### config.mk
export PLATFORM = ihp-sg13g2
export DESIGN_NAME = dadz_arb
export DESIGN_NICKNAME = d
export VERILOG_FILES = /design/src/rtl/dadz_arb_pkg.sv /design/src/rtl/dadz_core.sv /design/src/rtl/dadz_arb.sv
export SDC_FILE = /design/constraint.sdc
export NUM_CORES = 1
export LEC_CHECK = 0
export ABC_AREA = 1
export CELL_PAD_IN_SITES_DETAIL_PLACEMENT = 0
export CELL_PAD_IN_SITES_GLOBAL_PLACEMENT = 1
export CORE_UTILIZATION = 45
export CTS_BUF_LIST = sg13g2_buf_4
export CTS_CLUSTER_SIZE = 8
export DETAILED_ROUTE_END_ITERATION = 7
export DONT_BUFFER_PORTS = 1
export GPL_TIMING_DRIVEN = 1
export PLACE_DENSITY_LB_ADDON = 0.08
export SLEW_MARGIN = 20
export SYNTH_ARGS = -nofsm -noshare
export SYNTH_HDL_FRONTEND = slang
export SYNTH_SLANG_ARGS = --single-unit
export TNS_END_PERCENT = 1
### constraint.sdc
create_clock -name clk -period 3.2 [get_ports clk]
set_input_delay 0.32 -clock clk [delete_from_list [all_inputs] [get_ports clk]]
set_output_delay 0.32 -clock clk [all_outputs]
set_load 0.02 [all_outputs]
### src/rtl/dadz_arb_pkg.sv
// dadz_arb_pkg: shared Q6.10 constants and helpers for the sigmoid-derivative arbiter.
// Optional feature macro: DADZ_ARB_CLAMP_EN (clamps a to [0, ONE] before S1).
package dadz_arb_pkg;

    localparam int W       = 16;
    localparam int FRAC    = 10;
    localparam logic signed [15:0] ONE = 16'sh0400;

    localparam int PROD_W  = 32;
    localparam int PROD_HI = 25;
    localparam int PROD_LO = 10;

    // Limit a sigmoid output to the legal range [0.0, 1.0]
    function automatic logic [W-1:0] clamp_a(input logic [W-1:0] a);
        if ($signed(a) < 0)
            return '0;
        else if ($signed(a) > ONE)
            return ONE;
        else
            return a;
    endfunction

endpackage

### src/rtl/dadz_core.sv
// dadz_core: registered multiply stage computing (ONE - a) * a in Q6.10,
// with valid/id passthrough and a hold enable for downstream back-pressure.
module dadz_core #(
    parameter int W   = 16,
    parameter int IDW = 2
) (
    input  logic           clk,
    input  logic           res,
    input  logic           hold,
    input  logic           in_valid,
    input  logic [W-1:0]   in_a,
    input  logic [IDW-1:0] in_id,
    output logic           out_valid,
    output logic [W-1:0]   out_dadz,
    output logic [IDW-1:0] out_id
);

    import dadz_arb_pkg::*;

    logic signed [PROD_W-1:0] a_ext;
    logic signed [PROD_W-1:0] one_minus_a;
    logic signed [PROD_W-1:0] prod;

    // Full 32-bit signed product; the Q6.10 result is bits [25:10] (plain truncation)
    assign a_ext       = PROD_W'($signed(in_a));
    assign one_minus_a = PROD_W'(ONE) - a_ext;
    assign prod        = one_minus_a * a_ext;

    // S2 register: captures the product unless the output is stalled
    always_ff @(posedge clk or negedge res) begin
        if (!res) begin
            out_valid <= 1'b0;
            out_dadz  <= '0;
            out_id    <= '0;
        end else if (!hold) begin
            out_valid <= in_valid;
            out_dadz  <= W'(prod >>> PROD_LO);
            out_id    <= in_id;
        end
    end

endmodule

### src/rtl/dadz_arb.sv
// dadz_arb: round-robin arbiter sharing one two-stage da/dz pipeline among NREQ requesters.
// S1 (granted a + id) lives here, S2 (product) lives in dadz_core.
// Optional feature macro: DADZ_ARB_CLAMP_EN clamps a to [0, ONE] before S1.
module dadz_arb #(
    parameter int NREQ = 3,
    parameter int W    = 16
) (
    input  logic                      clk,
    input  logic                      res,
    input  logic [NREQ-1:0]           req_valid,
    input  logic [NREQ*W-1:0]         req_a,
    output logic [NREQ-1:0]           req_ready,
    output logic                      out_valid,
    input  logic                      out_ready,
    output logic [$clog2(NREQ)-1:0]   out_id,
    output logic [W-1:0]              out_dadz,
    output logic [1:0]                inflight
);

    import dadz_arb_pkg::*;

    localparam int IDW = $clog2(NREQ);

    logic           s1_valid;
    logic [W-1:0]   s1_a;
    logic [IDW-1:0] s1_id;
    logic [IDW-1:0] last_grant;

    logic           stall;
    logic           grant_found;
    logic [IDW-1:0] grant_idx;
    logic [IDW-1:0] cand_idx;
    logic           accept;
    logic [W-1:0]   grant_a;
    logic [W-1:0]   grant_a_c;

    assign stall  = out_valid & ~out_ready;
    assign accept = |req_ready;

    // Round-robin search starting one past the last granted requester
    always_comb begin
        grant_found = 1'b0;
        grant_idx   = '0;
        cand_idx    = '0;
        for (int i = 1; i <= NREQ; i++) begin
            cand_idx = IDW'((int'(last_grant) + i) % NREQ);
            if (!grant_found && req_valid[cand_idx]) begin
                grant_found = 1'b1;
                grant_idx   = cand_idx;
            end
        end
    end

    // One-hot acceptance, suppressed while stalled or held in reset
    always_comb begin
        req_ready = '0;
        if (grant_found && !stall && res)
            req_ready[grant_idx] = 1'b1;
    end

    assign grant_a = req_a[grant_idx*W +: W];

`ifdef DADZ_ARB_CLAMP_EN
    assign grant_a_c = clamp_a(grant_a);
`else
    assign grant_a_c = grant_a;
`endif

    // S1 register and grant pointer; both freeze during a stall
    always_ff @(posedge clk or negedge res) begin
        if (!res) begin
            s1_valid   <= 1'b0;
            s1_a       <= '0;
            s1_id      <= '0;
            last_grant <= IDW'(NREQ - 1);
        end else if (!stall) begin
            s1_valid <= accept;
            if (accept) begin
                s1_a       <= grant_a_c;
                s1_id      <= grant_idx;
                last_grant <= grant_idx;
            end
        end
    end

    dadz_core #(
        .W   (W),
        .IDW (IDW)
    ) u_core (
        .clk       (clk),
        .res       (res),
        .hold      (stall),
        .in_valid  (s1_valid),
        .in_a      (s1_a),
        .in_id     (s1_id),
        .out_valid (out_valid),
        .out_dadz  (out_dadz),
        .out_id    (out_id)
    );

    assign inflight = 2'(s1_valid) + 2'(out_valid);

endmodule

* After elaboration in Yosys (flattened, before gate mapping)
Cells that the tools add are included.
** Storage, ports and cells
- Bits of input ports :: 54
- Flip-flop bits (word level) :: 40
** Operators by class
- Order comparisons :: 5
- Shifts and indexed selects :: 1
- Mux-type cells :: 15
- $add $sub $neg :: 5
- Bitwise operators :: 3
- Divide/modulo/power cells :: 3
- Reductions and logical operators :: 10
- Multiply operators :: 1
** Operators by type and width (number)
- modulo 32 x 3 -> 32 bit, second input constant :: 3
- variable part select 48 x 7 -> 16 bit :: 1
- multiplier 17 x 16 -> 26 bit :: 1
- subtractor 12 x 16 -> 17 bit, first input constant :: 1
- less-than comparator 2 x 3 -> 1 bit, second input constant :: 4
- two-way mux 1 bit :: 7
- adder 2 x 2 -> 3 bit, second input constant :: 2
- binary-select mux 1 bit (select 2 bit) :: 3
- two-way mux 2 bit :: 3
- logical AND 1 bit :: 5
- adder 2 x 1 -> 3 bit, second input constant :: 1
- logical NOT 1 bit :: 3
- two-way mux 3 bit :: 1
- OR reduction 3 bit :: 1
- adder 1 x 1 -> 2 bit :: 1
- demux 1 bit (select 2 bit) :: 1
- >= comparator 2 x 1 -> 1 bit, second input constant :: 1
- NOT 1 bit :: 2
- AND reduction 2 bit :: 1
- AND 1 bit :: 1

* Longest topological paths before layout
Gate-level depths: netlist of the first run.
- Depth in word-level cells :: 18
- Mapped depth :: 49

* Cells and area by module
Synthesis of the first run repeated with hierarchy kept, for this count alone.
** Second synthesis, totals
- Cell total of the unflattened synthesis :: 2260
- Area, all modules :: 21950.2 um^2
** Modules (own cells, without submodules)
- dadz_core :: cells each 2025, times used 1, sequential area each 930.8 um^2, area each 19137.9 um^2
- dadz_arb :: cells each 235, times used 1, sequential area each 979.8 um^2, area each 2812.3 um^2

* Worst setup path after synthesis of the first run
No wires, ideal clock.
- Path kind :: reg-to-reg
- Start :: register s1_a[1]
- End :: register u_core.out_dadz[15]
- Setup slack :: -256 ps
- Stages on the path, launching flop included :: 37
- Path buffers :: 7
- Data required time :: 3083 ps
- Data arrival time :: 3338 ps
- Library setup time :: 117 ps
- Clock period less this slack :: 3456 ps
- Cells stage by stage :: dfrbpq_1 > buf_8 > nor2_2 > nand3_1 > buf_4 > nor3_2 > nand3_1 > buf_4 > nand2_2 > buf_8 > nand4_1 > buf_2 > nand2_1 > nand2_2 > buf_8 > inv_2 > nor2_1 > inv_1 > xnor2_1 > xor2_1 > xnor2_1 > a21o_1 > xor2_1 > xnor2_1 > xnor2_1 > xor2_1 > xor2_1 > xnor2_1 > or2_1 > buf_1 > nor2b_1 > nand2_2 > nand2_2 > nand2_1 > nand2_1 > nand3_1 > nand2_2
** On the way
- Longest elaborated chain between the ends :: 2
** Ends and longest elaborated chain
- from (decl) :: line dadz_arb.sv:25 : logic [W-1:0] s1_a;
- from (signal assigned) :: line dadz_arb.sv:79 : s1_a <= grant_a_c;
- subtractor 12 x 16 -> 17 bit :: line dadz_core.sv:26 : assign one_minus_a = PROD_W'(ONE) - a_ext;
- multiplier 17 x 16 -> 26 bit * :: line dadz_core.sv:27 : assign prod = one_minus_a * a_ext;
- to (signal assigned) :: line dadz_core.sv:37 : out_dadz <= W'(prod >>> PROD_LO);
- to (decl) :: line dadz_core.sv:14 : output logic [W-1:0] out_dadz,
Every way passes the cells marked *; elsewhere a longest branch is shown, timed or not.
A chain may end at the register's enable or synchronous reset.

* Final worst setup path of the first run
- Start :: register s1_a[1]
- End :: register u_core.out_dadz[10]
The elaborated chain is that of the path after synthesis.

==> impl_metrics.json, run 1 <==
{
  "worstPathRequired_ps": 3310,
  "final_layout_size_suffix_gt1_frac": 0.140,
  "finalCriticalPeriod_ps": 3960,
  "clock_latency_ps": 240,
  "crit_family": "simple AND/OR/NAND/NOR gates",
  "slew_headroom": 0.838,
  "worst_path_most_repeated_cell": "nand3_1",
  "ant_nets": 0,
  "totalWireLength_um": 64200,
  "synthTopCellsByArea": "nand2_1, xnor2_1, nand3_1, dfrbpq_1, nor2_1",
  "area_growth_syn_to_layout_pct": 35.8,
  "synth_cell_types": 32,
  "grtUsageTotal": 0.128,
  "postSynthAreaPerCell_um2": 9.69,
  "rsz0062_at_grt": "true",
  "fin_cells": 3149,
  "status": "complete, but fails checks",
  "cp_num_buf_inv": 13,
  "grt_max_degree": 41,
  "yosys.area.top_type": "nand2_1",
  "routed-via-count": 16826,
  "die_w_um": 254,
  "slowest_stage": "dfrbpq_1",
  "cts.sinks": 39,
  "ys_seq_elements": 39,
  "tightest_slew_ps": 405,
  "h-tree-depth": 3,
  "num-nets-final": 3204,
  "yosysMostFrequentCell": "nand2_1",
  "dp_hpwl_um": 53800,
  "critical_path_depth": 39,
  "placed_area_um2": 27000,
  "synth_xor_area_frac": 0.201,
  "dp.cells": 2954,
  "port_buffers": 0,
  "rows": 57,
  "crit_fanout": 5,
  "dr.pass1.iters": 5,
  "core_area_um2": 47200,
  "design_area_um2": 29400,
  "holdBufCountCts": 0,
  "cts_tree": "done",
  "root_buffer": "buf_4",
  "vias_per_cell": 5.34,
  "syn-num-nets": 2290,
  "final-setup-viol-count": 14,
  "synth_top_area_share": 0.178,
  "arrival_ps": 4070,
  "cts.path.max_buffers": 2,
  "start_util": 0.459,
  "drc_errors": 0,
  "fin_skew_ps": 17.8,
  "synthTopCellsByCount": "nand2_1, nor2_1, inv_1, nand3_1, xnor2_1",
  "gp_congestion": 0.528,
  "syn_inst": 2236,
  "fanout_violations": 0,
  "fin_crit_sh": 1.24,
  "fin_ws_ps": -763,
  "utilization": 0.624,
  "dp_slack_ps": -825,
  "critPathCaptureType": "flip-flop",
  "synth_compound_area_frac": 0.116,
  "yosys_warnings": 1,
  "synthSimpleGateAreaFrac": 0.490,
  "violations": "setup timing",
  "wl_per_cell_um": 20.4,
  "drv_cap": 0,
  "path_class": "reg2reg",
  "tapCellCount": 0,
  "fmax_mhz": 252,
  "grt_pass1_vias": 15561,
  "synth_comb_area_leader": "simple AND/OR/NAND/NOR gates",
  "antenna_cells": 0,
  "worstSetupStartpointType": "flip-flop",
  "grt_pass1_wl_um": 98200,
  "synth_area_um2": 21700,
  "hold_violations": 0,
  "cts_buffers": 9,
  "drtIter0Drc": 1153,
  "hp-class": "in2async",
  "die_h_um": 254,
  "cts.reportedPaths.clkPinSlew_ps": 60,
  "synthMuxAreaShare": 0.000837,
  "yosysSeqAreaShare": 0.0882,
  "io_pins": 78,
  "yosys_most_used_dff": "dfrbpq_1",
  "reg2reg_depth": 39,
  "max_stage_delay_ps": 190,
  "dieArea_um2": 64700,
  "drv_slew": 0,
  "antenna_found_initial": 1,
  "grt-ovfl-total": 0
}
-- metal layers --
layer   global-route usage  routed length, µm  vias to the layer above
Metal2               0.335              33800                     7298
Metal4              0.0106               5370                        6
Metal5                   0                 45                        -
Metal3               0.183              25000                      690
Metal1                   -                  -                     8832
-- logic make-up (layout without fill, tap and decap cells) --
logic type | Yosys count | after routing
buffers and inverters | 345 | 1258
and+or+nand+nor | 1292 | 1292
xor gates and xnor gates | 300 | 300
AOI/OAI and AO/OA | 259 | 259
muxes | 1 | 1
DFF | 39 | 39
-- sequential cells by signal, summed over array words and instances, names as in the netlist --
name / flops
last_grant: 1
s1_a: 16
s1_id: 2
s1_valid: 1
u_core.out_dadz: 16
u_core.out_id: 2
u_core.out_valid: 1
-- timing repair --
| action | CTS | global route |
|---|---|---|
| setup endpoints to repair | 16 | 16 |
| resized for setup | 105 | 97 |
| pin swaps | 120 | 156 |
| setup buffers | 138 | 53 |
-- path summary, 6_finish.rpt --
kind,slack (ps),from,to
setup / recovery,-760,s1_a[1],u_core.out_dadz[10]
setup reg to reg,-760,s1_a[1],u_core.out_dadz[10]
max in group asynchronous,2970,res,s1_a[14]
hold reg to reg,290,s1_id[1],u_core.out_id[1]
min in group clk,220,req_a[41],s1_a[9]
hold / removal,170,res,u_core.out_valid
-- layout by cell type, fill, tap and decap left out --
cell,count
buf_1,869
nand2_1,430
inv_1,235
nor2_1,219
nand3_1,218
xnor2_1,202
nand2_2,191
xor2_1,98
a21oi_1,88
o21ai_1,83
buf_2,79
nand2b_1,68
nor2b_1,46
nor2_2,44
dfrbpq_1,38
buf_4,34
a21oi_2,33
a22oi_1,31
and2_1,30
inv_2,23
a21o_1,20
nand3b_1,18
buf_8,15
nor2b_2,7
a221oi_1,4
nor3_2,4
nor3_1,4
or2_1,4
nand4_1,3
inv_4,3
and2_2,3
nand2b_2,3
mux2_1,1
dfrbpq_2,1
-- worst register-to-register path: cells and delay by family (launching register included) --
family	cells	stage delay (ps)
buffers and inverters	13	1060
DFF	1	190
xor gates and xnor gates	5	630
and+or+nand+nor	19	1810
AOI/OAI and AO/OA	2	150
-- metrics by stage --
| stage | TNS (ps) | hold slack, ps |
|---|---|---|
| after floorplan | -930 | 276 |
| after global placement | -6020 | 286 |
| after detailed placement | -8060 | 288 |
| after CTS | -5060 | 163 |
| after global routing | -11980 | 147 |
| final | -7840 | 171 |
-- final cells by class --
class	instances	area, µm²
Clock buffer	9	131
Multi-Input combinational cell	1852	18200
Clock inverter	1	5.44
Sequential cell	39	1910
Timing Repair Buffer	988	7740
Fill cell	2894	17700
Inverter	260	1470
Power of run 1 is left out: the tool's default activity adds up to more than one toggle a clock period on the data nets, which glitch-free logic cannot reach.
==> inputs of run 2 (changes only) <==
--- a/config.mk
+++ b/config.mk
@@ -15,8 +15,11 @@
 export DONT_BUFFER_PORTS = 1
 export GPL_TIMING_DRIVEN = 1
 export PLACE_DENSITY_LB_ADDON = 0.08
+export RECOVER_POWER = 50
+export SKIP_LAST_GASP = 1
 export SLEW_MARGIN = 20
 export SYNTH_ARGS = -nofsm -noshare
 export SYNTH_HDL_FRONTEND = slang
+export SYNTH_HIERARCHICAL = 1
 export SYNTH_SLANG_ARGS = --single-unit
 export TNS_END_PERCENT = 1
==> impl_metrics.json, run 2 <==
{
  "status": "complete, but fails checks",
  "violations": "setup timing",
  "vias_per_cell": 5.16,
  "crit_fanout": 7,
  "synth_compound_area_frac": 0.0899,
  "grt_pass1_wl_um": 89300,
  "final-setup-viol-count": 12,
  "antenna_cells": 0,
  "cts.path.max_buffers": 2,
  "fillCellCount": 3145,
  "final_layout_size_suffix_gt1_frac": 0.0686,
  "slowest_stage": "dfrbpq_1",
  "routed-via-count": 15876,
  "hp-class": "in2async",
  "cts.sinks": 39,
  "synthTopCellsByArea": "nand2_1, xnor2_1, nand3_1, dfrbpq_1, xor2_1",
  "multi_input_area_um2": 17800,
  "synthSimpleGateAreaFrac": 0.497,
  "ys_seq_elements": 39,
  "critPathCaptureType": "flip-flop",
  "fin_ws_ps": -474,
  "clock_latency_ps": 270,
  "start_util": 0.454,
  "totalWireLength_um": 56700,
  "seqCellArea_um2": 1910,
  "arrival_ps": 3810,
  "grt-ovfl-total": 0,
  "synthTopCellsByCount": "nand2_1, nand3_1, inv_1, nor2_1, xnor2_1",
  "worstPathRequired_ps": 3330,
  "finalCriticalPeriod_ps": 3670,
  "h-tree-depth": 3,
  "synth_top_area_share": 0.185,
  "holdBufCountCts": 0,
  "r2r_slack_ps": -470,
  "synth_cell_types": 31,
  "gp_congestion": 0.552,
  "dr.pass1.iters": 4,
  "yosys_warnings": 4,
  "num-nets-final": 3131,
  "synth_xor_area_frac": 0.210,
  "cts.reportedPaths.clkPinSlew_ps": 70,
  "wl_per_cell_um": 18.4,
  "synth_area_um2": 22000,
  "rsz0062_at_grt": "true",
  "cts_tree": "done",
  "fin_crit_sh": 1.15,
  "port_buffers": 0,
  "drc_errors": 0,
  "max_stage_delay_ps": 190,
  "yosysMostFrequentCell": "nand2_1",
  "core_area_um2": 48300,
  "worst_path_most_repeated_cell": "nand2_2",
  "syn-num-nets": 2314,
  "grt_pass1_vias": 15337,
  "final_common_cell": "buf_1",
  "reg_top3": "s1_a x16, u_core/out_dadz x16",
  "dp_slack_ps": -582,
  "grtUsageTotal": 0.113,
  "fin_skew_ps": 31.0,
  "drv_slew": 0,
  "cts_buffers": 9,
  "hold_violations": 0,
  "worstSetupStartpointType": "flip-flop",
  "dp.cells": 2979,
  "die_w_um": 256,
  "fanout_violations": 0,
  "area_growth_syn_to_layout_pct": 28.1,
  "slew_headroom": 0.875,
  "final_cell_mix": "buf_1, nand2_1, nand3_1",
  "drv_cap": 0,
  "dp_hpwl_um": 48800,
  "ant_nets": 0,
  "die_h_um": 256,
  "root_buffer": "buf_4",
  "reg2reg_depth": 37,
  "fin_cells": 3076,
  "grt_max_degree": 41,
  "yosys.area.top_type": "nand2_1",
  "drtIter0Drc": 717,
  "tapCellCount": 0,
  "postSynthAreaPerCell_um2": 9.71,
  "fmax_mhz": 272,
  "syn_inst": 2260,
  "tightest_slew_ps": 313,
  "antenna_found_initial": 0,
  "synthMuxAreaShare": 0.00248,
  "synth_comb_area_leader": "simple AND/OR/NAND/NOR gates",
  "yosysSeqAreaShare": 0.0870,
  "io_pins": 78,
  "rows": 58,
  "dieArea_um2": 65500,
  "path_class": "reg2reg",
  "yosys_most_used_dff": "dfrbpq_1"
}
run 2: cell types whose count changed in the layout (fill, tap and decap cells not counted), sizes merged, moves of 13 or more:
cell	delta
a22oi	-21
buf	-95
inv	+13
nand2	-24
nand2b	+17
nand3	+66
nand3b	-15
nor2	-32
nor3	+15
o21ai	-27
run 2: critical path: cells and delay by family, from the launching register on:
kind | cells | cell delay, ps
simple gates | 26 | 1880
buf+inv | 4 | 430
flops | 1 | 190
xor+xnor | 7 | 1050
run 2: path summary, 6_finish.rpt:
check                           from             endpoint
hold reg to reg             s1_id[1]             s1_id[1]
setup reg to reg             s1_a[3]  u_core/out_dadz[15]
min in group clk           req_a[44]             s1_a[12]
hold / removal                   res             s1_a[12]
max in group asynchronous        res              s1_a[8]
setup / recovery             s1_a[3]  u_core/out_dadz[15]
run 2: what timing repair did:
action                                  in CTS  in global routing
hold endpoints to repair                     0                  0
pin swaps                                   71                 68
endpoints found under the setup margin      14                 16
setup buffers                               56                 31
gates resized for setup                     52                 28
run 2: final cells by class:
| cell class | instances | area share |
|---|---|---|
| flip-flops and latches | 39 | 0.0679 |
| multi-input cells | 1861 | 0.632 |
| repair buffers | 893 | 0.241 |
| clock buffers | 9 | 0.00465 |
| clock inverters | 1 | 0.000194 |
| inverters | 273 | 0.0535 |
run 2: routing by layer:
layer,vias to the layer above,GRT usage,routed length (µm)
Metal1,8695,-,-
Metal2,6744,0.273,28300
Metal3,429,0.187,25300
Metal4,8,0.00126,3040
Metal5,-,0,65
run 2: metrics by stage:
stage | cell area, µm² | setup TNS [ps] | hold slack, ps | utilization
6_report | 28100 | -3670 | 157 | 0.582
5_1_grt | 28100 | -8600 | 170 | 0.582
4_1_cts | 27800 | -2920 | 174 | 0.575
3_5_place_dp | 27000 | -5620 | 293 | 0.560
3_3_place_gp | 27000 | -4270 | 295 | 0.560
2_1_floorplan | 22000 | -1660 | 281 | -
run 2: kinds of logic after synthesis:
group | count (synthesis)
compound gates | 207
xor+xnor | 318
buf+inv | 360
flops | 39
mux | 3
simple gates | 1333
Power of run 2 is left out for the same reason.
==> inputs of run 3 (changes only) <==
--- a/config.mk
+++ b/config.mk
@@ -6,9 +6,7 @@
 export NUM_CORES = 1
 export LEC_CHECK = 0
 export ABC_AREA = 1
-export CELL_PAD_IN_SITES_DETAIL_PLACEMENT = 0
-export CELL_PAD_IN_SITES_GLOBAL_PLACEMENT = 1
-export CORE_UTILIZATION = 45
+export CORE_UTILIZATION = 62
 export CTS_BUF_LIST = sg13g2_buf_4
 export CTS_CLUSTER_SIZE = 8
 export DETAILED_ROUTE_END_ITERATION = 7
==> impl_metrics.json, run 3 (synthesis gave the netlist of run 2 again) <==
{
  "status": "complete, but fails checks",
  "violations": "setup timing",
  "core_area_um2": 34800,
  "die_w_um": 223,
  "drv_cap": 0,
  "grt_pass1_vias": 15218,
  "cts.reportedPaths.clkPinSlew_ps": 70,
  "num-nets-final": 3099,
  "crit_family": "simple AND/OR/NAND/NOR gates",
  "multi_input_area_um2": 17900,
  "antenna_cells": 0,
  "finalCriticalPeriod_ps": 3750,
  "area_growth_syn_to_layout_pct": 27.4,
  "fin_ws_ps": -553,
  "cts.sinks": 39,
  "hold_violations": 0,
  "seqCellArea_um2": 1910,
  "design_area_um2": 28000,
  "io_pins": 78,
  "grt-ovfl-total": 0,
  "dp_hpwl_um": 46200,
  "totalWireLength_um": 55800,
  "reg_top3": "s1_a x16, u_core/out_dadz x16",
  "max_stage_delay_ps": 200,
  "utilization": 0.804,
  "hp-class": "in2async",
  "worstPathRequired_ps": 3330,
  "tapCellCount": 0,
  "final_cell_mix": "buf_1, nand2_1, nand3_1",
  "fin_skew_ps": 25.9,
  "final_layout_size_suffix_gt1_frac": 0.0772,
  "fin_crit_sh": 1.17,
  "fanout_violations": 0,
  "dr.pass1.iters": 7,
  "clock_latency_ps": 260,
  "gp_congestion": 0.568,
  "drv_slew": 0,
  "path_class": "reg2reg",
  "cts_buffers": 9,
  "dieArea_um2": 49800,
  "vias_per_cell": 5.43,
  "cts_tree": "done",
  "grt_pass1_wl_um": 89100,
  "root_buffer": "buf_4",
  "critPathCaptureType": "flip-flop",
  "cp_num_buf_inv": 6,
  "drc_errors": 0,
  "placed_area_um2": 26500,
  "h-tree-depth": 3,
  "worstSetupStartpointType": "flip-flop",
  "whs_ps": 154,
  "rows": 49,
  "die_h_um": 223,
  "slowest_stage": "dfrbpq_1",
  "crit_fanout": 6,
  "slew_headroom": 0.867,
  "grtUsageTotal": 0.146,
  "final-setup-viol-count": 13,
  "tightest_slew_ps": 334,
  "fillCellCount": 1726,
  "drtIter0Drc": 1104,
  "port_buffers": 0,
  "rsz0062_at_grt": "true",
  "start_util": 0.631,
  "routed-via-count": 16526,
  "worst_path_most_repeated_cell": "nand2_1",
  "arrival_ps": 3880,
  "antenna_found_initial": 0,
  "ant_nets": 0,
  "wl_per_cell_um": 18.3,
  "grt_max_degree": 41,
  "fmax_mhz": 266,
  "final_common_cell": "buf_1",
  "fin_tns_setup_ps": -4920,
  "cts.path.max_buffers": 2
}
run 3: final cells by class:
class	instances	area share
multi-input combinational	1861	0.640
clock inverter	1	0.000195
clock buffer	9	0.00467
inverter	273	0.0539
sequential	39	0.0684
timing repair buffer	861	0.233
run 3: worst reg2reg max path, delay by kind of cell (launching register included):
kind / cells / stage delay (ps)
compound gates: 2 / 140
flops: 1 / 200
buf+inv: 6 / 530
xor+xnor: 6 / 930
simple gates: 23 / 1820
run 3: metal layers:
layer | wire length, µm | global-route usage
Metal2 | 27300 | 0.361
Metal3 | 23100 | 0.227
Metal4 | 5360 | 0.0119
Metal5 | 79 | 0
run 3: path summary, 6_finish.rpt:
| check | from | end | slack [ps] | cells after the start |
|---|---|---|---|---|
| worst max-delay path | s1_a[4] | u_core/out_dadz[13] | -550 | 37 |
| worst min-delay path | res | u_core/out_dadz[5] | 150 | 0 |
| max in group asynchronous | res | s1_a[8] | 2990 | 0 |
| worst min register to register | s1_id[1] | s1_id[1] | 320 | 2 |
| worst max register to register | s1_a[4] | u_core/out_dadz[13] | -550 | 37 |
| min in group clk | req_a[25] | s1_a[9] | 240 | 4 |
run 3: per-stage QoR:
step	setup WS, ps	cells
2_1_floorplan	-351	2260
3_3_place_gp	-433	2907
3_5_place_dp	-624	2907
4_1_cts	-372	2997
5_1_grt	-875	3044
6_report	-553	3044
run 3: repair_timing:
| item | CTS | global route |
|---|---|---|
| hold buffers | 0 | 0 |
| resized for setup | 63 | 39 |
| pin swaps | 94 | 83 |
| setup buffers | 80 | 47 |
| endpoints found under the setup margin | 13 | 16 |
Power of run 3 is left out for the same reason.
